<file path="src/rtl/rf_wport_sched.sv">
// rf_wport_sched: arbitrates the single regfile write port between pipeline
// writeback and a 2-deep long-op result FIFO, with a busy-register scoreboard.
module rf_wport_sched (
   input  logic        clk,
   input  logic        rst,
   input  logic        wb_we,
   input  logic [4:0]  wb_waddr,
   input  logic [31:0] wb_wdata,
   input  logic        lop_issue,
   input  logic [4:0]  lop_rd,
   input  logic        lop_valid,
   input  logic [4:0]  lop_waddr,
   input  logic [31:0] lop_wdata,
   output logic        lop_ready,
   input  logic        id_re1,
   input  logic [4:0]  id_raddr1,
   input  logic        id_re2,
   input  logic [4:0]  id_raddr2,
   input  logic        id_we,
   input  logic [4:0]  id_waddr,
   output logic        id_stall,
   output logic        rf_we,
   output logic [4:0]  rf_waddr,
   output logic [31:0] rf_wdata
);

   typedef enum logic [1:0] {
      IDLE   = 2'd0,
      PEND   = 2'd1,
      STARVE = 2'd2
   } state_e;

   logic [1:0][4:0]  addr_q, addr_d;
   logic [1:0][31:0] data_q, data_d;
   logic             wptr_q, wptr_d;
   logic             rptr_q, rptr_d;
   logic [1:0]       count_q, count_d;
   logic [2:0]       age_q, age_d;
   logic [31:1]      busy_q, busy_d;
   state_e           state_q, state_d;

   logic             push;
   logic             pop;
   logic [4:0]       head_addr;
   logic [31:0]      head_data;
   logic [31:1]      clr_mask;
   logic [31:1]      set_mask;
   logic [31:0]      bp;

   // FIFO head and handshake qualifiers; nothing moves while in reset
   always_comb begin
      head_addr = addr_q[rptr_q];
      head_data = data_q[rptr_q];
      lop_ready = !rst && (count_q != 2'd2);
      push      = lop_valid && lop_ready;
      pop       = !rst && !wb_we && (count_q != 2'd0);
   end

   // FIFO storage, pointers and occupancy
   always_comb begin
      addr_d  = addr_q;
      data_d  = data_q;
      wptr_d  = wptr_q;
      rptr_d  = rptr_q;
      count_d = count_q;
      if (push) begin
         addr_d[wptr_q] = lop_waddr;
         data_d[wptr_q] = lop_wdata;
         wptr_d         = !wptr_q;
      end
      if (pop) begin
         rptr_d = !rptr_q;
      end
      case ({push, pop})
         2'b10:   count_d = count_q + 2'd1;
         2'b01:   count_d = count_q - 2'd1;
         default: count_d = count_q;
      endcase
   end

   // Write port grant: writeback has priority, FIFO head drains otherwise
   always_comb begin
      rf_we    = 1'b0;
      rf_waddr = 5'd0;
      rf_wdata = 32'd0;
      if (!rst && wb_we) begin
         rf_we    = 1'b1;
         rf_waddr = wb_waddr;
         rf_wdata = wb_wdata;
      end else if (pop) begin
         rf_we    = (head_addr != 5'd0);
         rf_waddr = head_addr;
         rf_wdata = head_data;
      end
   end

   // Scoreboard: clear on pop of the matching head, set on issue (set wins)
   always_comb begin
      clr_mask = '0;
      set_mask = '0;
      for (int i = 1; i < 32; i++) begin
         clr_mask[i] = pop && (head_addr == 5'(i));
         set_mask[i] = lop_issue && (lop_rd == 5'(i));
      end
      busy_d = (busy_q & ~clr_mask) | set_mask;
      bp     = {busy_q & ~clr_mask, 1'b0};
   end

   // Age of the head entry, saturating at 7
   always_comb begin
      if (pop || count_q == 2'd0) begin
         age_d = 3'd0;
      end else if (age_q == 3'd7) begin
         age_d = age_q;
      end else begin
         age_d = age_q + 3'd1;
      end
   end

   // Next-state logic; an empty FIFO always lands in IDLE
   always_comb begin
      state_d = state_q;
      unique case (state_q)
         IDLE:    if (push) state_d = PEND;
         PEND:    if (age_d == 3'd7) state_d = STARVE;
         STARVE:  if (pop) state_d = PEND;
         default: state_d = IDLE;
      endcase
      if (count_d == 2'd0) begin
         state_d = IDLE;
      end
   end

   // Stall request: hazards on pending long-op results, full FIFO, starvation
   always_comb begin
      id_stall = 1'b0;
      if (!rst) begin
         id_stall = (id_re1 && bp[id_raddr1])
                 || (id_re2 && bp[id_raddr2])
                 || (id_we  && bp[id_waddr])
                 || (count_q == 2'd2)
                 || (state_q == STARVE);
      end
   end

   // State register
   always_ff @(posedge clk or posedge rst) begin
      if (rst) begin
         addr_q  <= '0;
         data_q  <= '0;
         wptr_q  <= 1'b0;
         rptr_q  <= 1'b0;
         count_q <= 2'd0;
         age_q   <= 3'd0;
         busy_q  <= '0;
         state_q <= IDLE;
      end else begin
         addr_q  <= addr_d;
         data_q  <= data_d;
         wptr_q  <= wptr_d;
         rptr_q  <= rptr_d;
         count_q <= count_d;
         age_q   <= age_d;
         busy_q  <= busy_d;
         state_q <= state_d;
      end
   end

endmodule
</file>
<file path="config.mk">
export PLATFORM = asap7
export DESIGN_NAME = rf_wport_sched
export DESIGN_NICKNAME = d
export VERILOG_FILES = /design/src/rtl/rf_wport_sched.sv
export SDC_FILE = /design/constraint.sdc
export NUM_CORES = 1
export LEC_CHECK = 0
export BUFFER_PORTS_ARGS = -buffer_cell BUFx2_ASAP7_75t_R
export CORE_UTILIZATION = 30
export CORNER = WC
export CTS_BUF_LIST = BUFx8_ASAP7_75t_R
export DETAILED_ROUTE_END_ITERATION = 8
export GPL_TIMING_DRIVEN = 0
export PLACE_DENSITY_LB_ADDON = 0.15
export SLEW_MARGIN = 30
export SYNTH_ARGS = -nofsm -noshare
export SYNTH_HDL_FRONTEND = slang
export SYNTH_SLANG_ARGS = --single-unit
export TNS_END_PERCENT = 50
</file>
<file path="constraint.sdc">
# times in ps, capacitances in fF
create_clock -name clk -period 2350 [get_ports clk]
set_input_delay 235 -clock clk [delete_from_list [all_inputs] [get_ports clk]]
set_output_delay 235 -clock clk [all_outputs]
set_load 5 [all_outputs]
</file>
==> metrics.md, run 1 <==
| Metric | Value |
|---|---|
| Outcome | `finished clean` |
| M2 WL | `around 1300 um` |
| Post-synthesis compound-gate area fraction | `25.4%` |
| Hold Buf Count CTS | `0` |
| Final Max Slew Viols | `0` |
| Worst path bufs/invs | `4` |
| WS Path Type | `in -> out` |
| Final worst path period share | `43.1%` |
| Post-synthesis xor/xnor area fraction | `0.735%` |
| Reg2Reg Setup Slack | `1845 ps` |
| Clk Latency, worst-skew pair | `approximately 90 ps` |
| Largest family of logic cells by synthesized area | `simple AND/OR/NAND/NOR gates` |
| Wire length on M3 | `between 1500 and 2000 um` |
| Critical path's largest stage delay | `just over 80 ps` |
| Reg clk slew, reported paths | `25 ps` |
| YS warnings | `1` |
| DRT Wirelength | `3150 um` |
| Critical Path Start Type | `input port` |
| Worst rel slew slack | `between 60 and 70%` |
| Port Buffer Count | `140` |
| Req. time, crit path | `roughly 2100 ps` |
| GP Congestion | `between 0.5 and 0.6` |
| Crit end category | `primary output` |
| Routed length per instance | `2.56 um` |
| Syn Area/Cell | `between 0.1 and 0.15 um2` |
| Crit Path Max Fanout | `10` |
| Max Cap Violations | `0` |
| Most frequent cells in the layout | `218 x BUFx2, 146 x NAND2x1, 114 x DFFASRHQNx1, 114 x TIEHIx1, 89 x OA21x2` |
| I/O Pins | `142` |
| Area contributors post-synth | `DFFASRHQNx1 40%, NAND2x1 12%, OA21x2 8.3%` |
| Switching part of the total | `about two fifths` |
| Initial drt markers | `213` |
| Vias per cell | `just over 7` |
| Adder and majority cell fraction of the synthesized area | `0%` |
| Hold WC Path Type | `reg -> reg` |
| Worst setup margin | `~1300 ps` |
| Critical path's slowest cell | `OA211x2` |
| Setup-failing EPs final | `0` |
| Hold Violations, Final | `0` |
| DRC | `0` |
| Share of the synthesized area in the top cell type | `39.6%` |
| Area Overhead vs Synth | `23.0%` |
| Antenna diode count | `0` |
| Seq cells post-synth | `114` |
| Sequential-to-total area share from yosys stat | `between 30% and 40%` |
| Critical-path cell list | `BUFx2 -> AOI211x1 -> OA211x2 -> BUFx6f -> BUFx12f -> AND3x1 -> OA221x2 -> OR5x1 -> AO31x2 -> AOI22x1 -> OA31x2 -> BUFx2` |
| Area leader, netlist | `DFFASRHQNx1` |
| Share of cells above drive strength 1 | `41.5%` |
| Leakage | `~1300 nW` |
| FF+latch area | `43.2 um2` |
| Die area | `~440 um2` |
| Post-CTS setup buffers | `0` |
| Num rows | `70` |
| Commonest non-fill, non-tap cell in the layout | `BUFx2` |
| 1st-pass router iterations | `4` |
| Hold Startpoint | `data_q[2]` |
| Reg2reg end | `state_q[1]` |
| GRT Util Overall | `around 8.6%` |
| First-pass GRT wire length | `4620 um` |
| Crit path top cell by count | `BUFx2` |
| Largest net degree at the start of global routing | `28` |
| Die Ht | `21.1 um` |
| Die W | `21.1 um` |
| GRT overflow | `0` |
| Combinational Power Share | `47.6%` |
| Worst reg2reg path depth | `7` |
| Initial Utilization | `30.4%` |
| HPWL after DPL | `2420 um` |
| Max Clock Freq | `988 MHz` |
| CTS tree | `built` |
| Worst slew pin tran | `between 100 and 150 ps` |
| Worst hold stages | `2` |
| Placed Area | `130 um2` |
| Max H-tree Level | `4` |
| Pre-CTS WS | `1337 ps` |
| Final ANT Viol Nets | `0` |
| NetSw | `a little over 100 uW` |
| Crit-path leading delay family | `compound AO/OA/AOI/OAI gates` |
| Clk sinks | `114` |
| Sequential Power Share | `between 30% and 40%` |
| Worst-case hold path end point | `data_q[2]` |
| Root Buffer | `BUFx8` |
| Multi-input logic area | `57.5 um2` |
| Design area | `134 um2` |
| Post-synthesis cell type count | `35` |
| Clock Power Share | `16.0%` |
| CTS buffer count | `17` |
| Post-CTS sizing | `0` |
| Unrepaired setup endpoints after global routing | `no` |
| Layout Nets | `1182` |
| Netlist area before placement | `109 um2` |
| Max clock buf depth | `2` |
| Simple-gate share of the synthesized area | `26.6%` |
| Syn Inst Count | `roughly 800` |
| Vias in the first global route | `8237` |
| VDD IR max | `~0.0006 V` |
| CORE AREA | `359 um2` |
| # fillers | `1893` |
| Cell-internal power | `162 uW` |
| Post-Route Skew | `~6.0 ps` |
| Arr. time, crit path | `between 700 and 800 ps` |
| WL M4 | `262 um` |
| Via Count | `around 9000` |
| Final TNS setup | `0 ps` |
| Critical R2R Launch | `count_q[0]` |
| Period minus WS final | `about 1000 ps` |
| PD cells | `just under 2000 nW/um2` |
[layout make-up]
class / instances / area share [%]
Multi-Input combinational cell: 562 / 42.9
Sequential cell: 114 / 32.2
Timing Repair Buffer: 145 / 8.69
Buffer: 84 / 4.80
Tie cell: 114 / 3.72
Tap cell: 140 / 3.04
Clock buffer: 17 / 2.22
Inverter: 42 / 1.42
Clock inverter: 15 / 1.01
[power groups by stage]
| stage | Sequential, mW | Combinational [mW] | Clock (mW) |
|---|---|---|---|
| after floorplan | 0.0956 | 0.105 | 0 |
| after global placement | 0.0985 | 0.126 | 0 |
| after detailed placement | 0.0978 | 0.127 | 0 |
| after CTS | 0.0970 | 0.127 | 0.0435 |
| after global routing | 0.0985 | 0.133 | 0.0451 |
| final | 0.0969 | 0.127 | 0.0427 |
[kinds of logic after synthesis]
kind of cell / Yosys count
buffers and inverters: 126
and+or+nand+nor: 324
other: 1
DFF: 114
AOI/OAI and AO/OA: 233
xor gates and xnor gates: 5
[tightest hold or removal path, stage by stage (launching register included)]
cell and delay [ps]:
DFFASRHQNx1 88, NAND2x1 17, OA21x2 24
[Yosys cell counts, drive strengths merged]
cell type  count
AO22           1
NAND2        146
AND2          23
OR3           42
AOI21          2
AOI22          1
OA21          89
INV           42
AO32          45
DFFASRHQN    114
NOR2          34
OAI21          2
NAND3          1
AO21          46
AND3          12
TIEHI          1
AO31           9
XOR2           1
OR5            4
OA211          6
XNOR2          4
AO33          12
OR2           31
OA31           4
BUF           84
OA22           4
AND5           4
AOI211         4
OA221          8
AND4          19
OR4            8
[registers in the layout, summed over array words and instances, names as in the netlist]
register  count
data_q       64
busy_q       31
addr_q       10
age_q         3
count_q       2
state_q       2
rptr_q        1
wptr_q        1
[metal layers]
| layer | share of wire [%] | vias up | global-route usage, % |
|---|---|---|---|
| M1 | - | 3270 | - |
| M2 | 40 | 5104 | 19.6 |
| M3 | 49 | 509 | 17.5 |
| M4 | 8.3 | 85 | 2.67 |
| M5 | 2.9 | 0 | 1.92 |
| M6 | 0 | 0 | 0 |
| M7 | 0 | - | 0 |
[stage by stage]
stage	total power [mW]	hold WS (ps)	instances	utilization [%]
2_1_floorplan	0.201	102	916	-
3_3_place_gp	0.225	104	1196	35.7
3_5_place_dp	0.225	105	1201	36.1
4_1_cts	0.268	105	1233	37.3
5_1_grt	0.277	108	1233	37.3
6_report	0.267	104	1233	37.3
[worst max path at each step]
stage                     depth (start not counted)  start  slack [ps]           end
after global routing                             12    rst        1316      id_stall
after detailed placement                         12    rst        1337      id_stall
after floorplan                                   5    rst        1055   rf_wdata[0]
after global placement                            7    rst         725  rf_wdata[24]
final                                            12    rst        1338      id_stall
after CTS                                        12    rst        1337      id_stall
No activity file was read; power rests on OpenSTA's default activity.
==> inputs of run 2 (changes only) <==
- ABC_AREA: unset -> 1
- clock period: 2350 -> 1030 ps (I/O delays scaled with it)
==> run 2 against run 1 <==
Effect of this change:
- sequential power rose by 120%
- largest cell class unchanged
- register-to-register slack worse by 1300 ps
- first-iteration DRC count is 34% lower
- die area increased by 2.9%
- critical endpoint unchanged
- clock power rose by 120%
==> metrics.md, run 2 <==
| Metric | Value |
|---|---|
| Outcome | `finished clean (unchanged)` |
| Leakage | `1260 nW (was 1300 nW)` |
| CTS tree | `built (unchanged)` |
| DRT Wirelength | `3140 um (was 3150 um)` |
| Biggest register | `data_q (unchanged)` |
| Initial Utilization | `30.4% (about the same)` |
| Period minus WS final | `811 ps` |
| I/O Pins | `142 (unchanged)` |
| Worst slew pin tran | `131 ps (was 125 ps)` |
| Critical path's slowest cell | `DFFASRHQNx1 (was OA211x2)` |
| GRT Util Overall | `8.41% (was 8.58%)` |
| YS warnings | `1 (unchanged)` |
| Max clock buf depth | `2 (unchanged)` |
| Crit Path Max Fanout | `5 (was 10)` |
| Worst path bufs/invs | `3 (was 4)` |
| Reg2Reg Setup Slack | `526 ps (was 1845 ps)` |
| Hold WC Path Type | `in -> async (was reg -> reg)` |
| Largest regs | `data_q x64, busy_q x31, addr_q x10 (unchanged)` |
| GRT overflow | `0 (unchanged)` |
| Placed Area | `133 um2 (was 130 um2)` |
| Vias in the first global route | `8218 (was 8237)` |
| Vias per cell | `6.68 (was 7.27)` |
| Die Ht | `21.4 um (was 21.1 um)` |
| Arr. time, crit path | `708 ps (was 777 ps)` |
| Largest net degree at the start of global routing | `40 (was 28)` |
| Seq cells post-synth | `114 (unchanged)` |
| Final Max Slew Viols | `0 (unchanged)` |
| Top FF cell, synth | `DFFASRHQNx1 (unchanged)` |
| DRC | `0 (unchanged)` |
| Crit path top cell by count | `NAND2x1 (was BUFx2)` |
| Layout Nets | `1282 (was 1182)` |
| Share of cells above drive strength 1 | `25.6% (was 41.5%)` |
| Max Clock Freq | `1230 MHz` |
| Reg clk slew, reported paths | `22 ps (was 25 ps)` |
| Share of the synthesized area in the top cell type | `38.4% (was 39.6%)` |
| Async S/R FF share, synth | `100% (unchanged)` |
| Initial drt markers | `140 (was 213)` |
| Commonest non-fill, non-tap cell in the layout | `BUFx2 (unchanged)` |
| Post-CTS setup buffers | `0 (unchanged)` |
| Root Buffer | `BUFx8 (unchanged)` |
| CORE AREA | `371 um2 (was 359 um2)` |
| Syn Inst Count | `907 (was 803)` |
| CTS buffer count | `17 (unchanged)` |
| Netlist area before placement | `113 um2 (was 109 um2)` |
| Tot Pwr | `662 uW (was 267 uW)` |
| Num rows | `71 (was 70)` |
| Count leader, synth | `NOR2x1 (was NAND2x1)` |
| Post-CTS sizing | `0 (unchanged)` |
| Die W | `21.4 um (was 21.1 um)` |
| Crit end category | `primary output (unchanged)` |
| Clk Latency, worst-skew pair | `92 ps (was 90 ps)` |
| Final worst path period share | `78.7%` |
| Design area | `137 um2 (was 134 um2)` |
| Reg2reg end | `state_q[1] (unchanged)` |
| Worst rel slew slack | `59.1% (was 60.8%)` |
| Hold Buf Count CTS | `0 (unchanged)` |
| Syn Area/Cell | `0.124 um2 (was 0.136 um2)` |
| Area leader, netlist | `DFFASRHQNx1 (unchanged)` |
| Crit-path leading delay family | `simple AND/OR/NAND/NOR gates (was compound AO/OA/AOI/OAI gates)` |
| First-pass GRT wire length | `4660 um (was 4620 um)` |
| Clk sinks | `114 (unchanged)` |
| Hold Violations, Final | `0 (unchanged)` |
| Most frequent cells in the layout | `214 x BUFx2, 154 x NOR2x1, 150 x AO21x1 (was 218 x BUFx2, 146 x NAND2x1, 114 x DFFASRHQNx1, 114 x TIEHIx1, 89 x OA21x2)` |
| Area Overhead vs Synth | `21.7% (was 23.0%)` |
| Area contributors post-synth | `DFFASRHQNx1 38%, NOR2x1 12%, AO21x1 12% (was DFFASRHQNx1 40%, NAND2x1 12%, OA21x2 8.3%)` |
| PD cells | `4830 nW/um2 (was 1990 nW/um2)` |
| Die area | `457 um2 (was 444 um2)` |
| Critical-path cell list | `INVx2 -> NAND2x2 -> NAND2x1 -> NOR2x1 -> NAND2x1 -> OAI21x1 -> INVx1 -> OA21x2 -> OA21x2 -> OAI21x1 -> NAND2x1 -> AOI21x1 -> AOI21x1 -> BUFx2 (was BUFx2 -> AOI211x1 -> OA211x2 -> BUFx6f -> BUFx12f -> AND3x1 -> OA221x2 -> OR5x1 -> AO31x2 -> AOI22x1 -> OA31x2 -> BUFx2)` |
| VDD IR max | `0.00122 V (was 0.000600 V)` |
| Req. time, crit path | `927 ps (was 2115 ps)` |
| Routed length per instance | `2.35 um (was 2.56 um)` |
| Max Cap Violations | `0 (unchanged)` |
| Antenna diode count | `0 (unchanged)` |
| 1st-pass router iterations | `4 (unchanged)` |
| Critical R2R Launch | `count_q[0] (unchanged)` |
| Post-synthesis cell type count | `31 (was 35)` |
| Setup-failing EPs final | `0 (unchanged)` |
| Final TNS setup | `0 ps (unchanged)` |
| Port Buffer Count | `138 (was 140)` |
| Max reg flops | `64 (unchanged)` |
| GP Congestion | `0.567 (was 0.578)` |
| Max H-tree Level | `4 (unchanged)` |
| Via Count | `8909 (was 8968)` |
| Unrepaired setup endpoints after global routing | `no (unchanged)` |
| Post-Route Skew | `8.24 ps (was 6.03 ps)` |
| Critical Path Start Type | `register (was input port)` |
| HPWL after DPL | `2420 um (about the same)` |
| Critical path's largest stage delay | `125 ps (was 81 ps)` |
| Synth cell count leaders | `154 x NOR2x1, 150 x AO21x1, 124 x INVx1 (was 146 x NAND2x1, 114 x DFFASRHQNx1, 89 x OA21x2)` |
| Worst reg2reg path depth | `10 (was 7)` |
| Final ANT Viol Nets | `0 (unchanged)` |
| Sequential-to-total area share from yosys stat | `38.4% (was 39.6%)` |
| WS Path Type | `reg -> out (was in -> out)` |
[run 2: cell count changes after synthesis, moves of 57 or more]
| cell | before | now |
|---|---|---|
| NOR2x1 | 34 | 154 |
| AO21x1 | 46 | 150 |
| NAND2x1 | 146 | 58 |
| INVx1 | 41 | 124 |
| OA21x2 | 89 | 8 |
| OAI21x1 | 2 | 59 |
[run 2: cells by family (layout without fill, tap and decap cells)]
logic type / Yosys count / in the layout / share of synthesized area, %
compound gates: 318 / 318 / 29.4
xor+xnor: 5 / 5 / 0.712
buf+inv: 213 / 385 / 11.0
flops: 114 / 114 / 38.4
other cells: 1 / 114 / 0.0389
simple gates: 256 / 256 / 20.4
[run 2: how the worst max path moves through the flow]
stage,start,end,depth (start not counted)
floorplan,rst,rf_wdata[0],5
global placement,rst,rf_waddr[0],7
detailed placement,rst,id_stall,15
CTS,rptr_q,id_stall,14
global route,rptr_q,id_stall,14
finish,rptr_q,id_stall,14
[run 2: metrics by stage]
stage | util (%) | cells | hold slack [ps] | worst slack (ps)
after CTS | 37.0 | 1334 | 39.1 | 215
after global routing | 37.0 | 1334 | 33.8 | 185
after global placement | 35.5 | 1300 | 113 | 73.0
after floorplan | - | 1020 | 108 | 316
final | 37.0 | 1334 | 38.4 | 219
after detailed placement | 35.8 | 1303 | 112 | 258
[run 2: per-layer routing]
metal  vias to the layer above  track usage, %  part of all wire, %  wire length (um)
M7                           -               0                    0                 0
M6                           0               0                    0                 0
M5                           0            2.52                  4.0               127
M4                         113            2.50                  7.0               220
M3                         405            16.0                   46              1460
M2                        5021            20.2                   42              1330
M1                        3370               -                    -                 -
[run 2: cell type report]
| cell class | count | area [um2] |
|---|---|---|
| clock inverter | 11 | 0.758 |
| tap | 142 | 4.14 |
| fill | 1999 | 234 |
| buffer | 80 | 6.30 |
| sequential | 114 | 43.2 |
| multi-input combinational | 579 | 57.0 |
| timing repair buffer | 141 | 11.0 |
| tie | 114 | 4.99 |
| clock buffer | 20 | 3.50 |
| inverter | 133 | 6.12 |
[run 2: where the power goes]
part,internal [mW],switching (mW),leakage [nW]
combinational,0.148,0.203,909
clock,0.0540,0.0416,76.6
sequential,0.178,0.0356,272
==> inputs of run 3 (changes only) <==
- clock period: 1030 -> 710 ps (I/O delays scaled with it)
==> run 3 against run 2 <==
Effect of this change:
- the run now ends with setup timing unresolved
- sequential power increased by 44%
- global-route usage grew 0.060 points
- count of clock-buffer cells in the layout unchanged
- die area stayed put
- clock skew grew 0.59 ps
- non-clock buffer count up 27
- hold slack got worse by 31 ps
- register-to-register slack got worse by 330 ps
- critical path depth up 2
- largest cell class unchanged
==> metrics.md, run 3 (synthesized netlist as in run 2, its figures left out) <==
| Metric | Value |
|---|---|
| Final Max Slew Viols | `0 (unchanged)` |
| CTS buffer count | `17 (unchanged)` |
| Hold Buf Count CTS | `0 (unchanged)` |
| Period minus WS final | `between 700 and 800 ps` |
| Max clock buf depth | `2 (unchanged)` |
| CTS tree | `built (unchanged)` |
| Unrepaired setup endpoints after global routing | `yes (was no)` |
| Routed length per instance | `2.32 um (was 2.35 um)` |
| Hold Violations, Final | `0 (unchanged)` |
| Violated checks | `setup timing` |
| Vias in the first global route | `8347 (was 8218)` |
| GRT overflow | `0 (unchanged)` |
| Max Cap Violations | `0 (unchanged)` |
| Leakage | `1330 nW (was 1260 nW)` |
| GP Congestion | `0.567 (unchanged)` |
| Clk sinks | `114 (unchanged)` |
| Largest net degree at the start of global routing | `40 (unchanged)` |
| Num rows | `71 (unchanged)` |
| Design area | `141 um2 (was 137 um2)` |
| First-pass GRT wire length | `4710 um (was 4660 um)` |
| Max reg flops | `64 (unchanged)` |
| Post-Route Skew | `8.83 ps (was 8.24 ps)` |
| Max Clock Freq | `1370 MHz` |
| VDD IR max | `0.00202 V (was 0.00122 V)` |
| Final worst path period share | `102%` |
| Layout Utilization | `38.0% (was 37.0%)` |
| Crit Path Max Fanout | `10 (was 5)` |
| Reg clk slew, reported paths | `22 ps (about the same)` |
| Arr. time, crit path | `657 ps (was 708 ps)` |
| Initial drt markers | `167 (was 140)` |
| Share of cells above drive strength 1 | `28.5% (was 25.6%)` |
| Final ANT Viol Nets | `0 (unchanged)` |
| Die Ht | `21.4 um (unchanged)` |
| Antenna diode count | `0 (unchanged)` |
| Worst setup margin | `-17.5 ps (was 219 ps)` |
| Hold WC Path Type | `in -> async (unchanged)` |
| CORE AREA | `371 um2 (unchanged)` |
| Commonest non-fill, non-tap cell in the layout | `BUFx2 (unchanged)` |
| Critical Path Start Type | `register (unchanged)` |
| PD cells | `7150 nW/um2 (was 4830 nW/um2)` |
| DRC | `0 (unchanged)` |
| Via Count | `9018 (was 8909)` |
| Crit end category | `primary output (unchanged)` |
| WS Path Type | `reg -> out (unchanged)` |
| Placed Area | `133 um2 (unchanged)` |
| Vias per cell | `6.63 (was 6.68)` |
| Worst slew pin tran | `130 ps (was 131 ps)` |
| Final TNS setup | `-17.5 ps (was 0 ps)` |
| Req. time, crit path | `639 ps (was 927 ps)` |
| DRT Wirelength | `3160 um (was 3140 um)` |
| Max H-tree Level | `4 (unchanged)` |
| Die W | `21.4 um (unchanged)` |
| Clk Latency, worst-skew pair | `93 ps (was 92 ps)` |
| FF+latch area | `43.2 um2 (unchanged)` |
| GRT Util Overall | `8.47% (was 8.41%)` |
| Root Buffer | `BUFx8 (unchanged)` |
| Multi-input logic area | `57.9 um2 (was 57.0 um2)` |
| Port Buffer Count | `138 (unchanged)` |
| I/O Pins | `142 (unchanged)` |
| Hold Slack | `6.94 ps (was 38.4 ps)` |
| Worst rel slew slack | `59.5% (was 59.1%)` |
| Largest regs | `data_q x64, busy_q x31, addr_q x10 (unchanged)` |
| Area Overhead vs Synth | `25.2% (was 21.7%)` |
| Initial Utilization | `30.4% (unchanged)` |
| Outcome | `complete, but fails checks (was finished clean)` |
| 1st-pass router iterations | `4 (unchanged)` |
| Worst reg2reg path depth | `11 (was 10)` |
| Setup-failing EPs final | `1 (was 0)` |
| # fillers | `2012 (was 1999)` |
| HPWL after DPL | `2420 um (unchanged)` |
| Layout Nets | `1309 (was 1282)` |
| Biggest register | `data_q (unchanged)` |
| Most frequent cells in the layout | `226 x BUFx2, 150 x AO21x1, 147 x NOR2x1 (was 214 x BUFx2, 154 x NOR2x1, 150 x AO21x1)` |
| Die area | `457 um2 (unchanged)` |
## run 3: changes by cell type in the layout (fill, tap and decap cells not counted), moves of 4 or more
cell | before | now
BUFx2 | 214 | 226
BUFx6f | 1 | 11
NAND2x1 | 58 | 51
NAND2x2 | 6 | 13
NOR2x1 | 154 | 147
NOR2x2 | 2 | 9
BUFx3 | 1 | 5
## run 3: stage by stage
step / worst slack (ps) / cells / power (mW)
4_1_cts: -17.9 / 1359 / 1.00
3_3_place_gp: -183 / 1300 / 0.822
5_1_grt: -48.4 / 1361 / 1.05
2_1_floorplan: 60.3 / 1020 / 0.728
6_report: -17.5 / 1361 / 1.01
3_5_place_dp: 2.33 / 1303 / 0.824
## run 3: path summary, 6_finish.rpt
check,start,slack (ps),endpoint
setup / recovery,rptr_q,-18,id_stall
hold / removal,rst,7,age_q[0]
setup reg to reg,count_q[0],194,state_q[1]
hold reg to reg,data_q[18],113,data_q[18]
max in group asynchronous,rst,561,data_q[54]
min in group clk,lop_wdata[4],10,data_q[4]
## run 3: power by group
part / leakage (nW) / switching, mW / total, mW / internal (mW)
sequential: 272 / 0.0497 / 0.308 / 0.258
combinational: 979 / 0.314 / 0.560 / 0.246
clock: 76.6 / 0.0601 / 0.139 / 0.0784
total: 1330 / 0.423 / 1.01 / 0.583
## run 3: worst max-delay path, cell delays in order, from the launching register on
cell and delay [ps]:
DFFASRHQNx1 92, BUFx6f 41, BUFx2 32, NAND2x1 17
OA21x2 49, NOR2x2 28, INVx5 20, BUFx12f 31
OAI21x1 39, AOI21x1 31, OAI21x1 23, AOI21x1 22
OAI21x1 20, NAND2x1 22, AOI21x1 25, AOI21x1 22
BUFx3 40
## run 3: repair_timing
action                     CTS  global route
setup endpoints to repair    1            12
resized for setup           16            12
gates cloned                 1             0
setup buffers               24             2
pin swaps                   17            16
## run 3: final cells by class
type	count	share of cell area (%)
plain buffers	80	4.55
inverters	133	4.38
well taps	142	2.94
tie cells	114	3.54
flip-flops and latches	114	30.7
clock inverters	11	0.538
repair buffers	168	9.83
clock buffers	20	2.48
multi-input cells	579	41.1
## run 3: routing by layer
metal,vias up,track usage [%],routed length (um)
M7,-,0,0
M6,0,0,0
M5,0,2.51,129
M4,110,2.50,223
M3,419,16.1,1470
M2,5065,20.3,1340
M1,3424,-,-
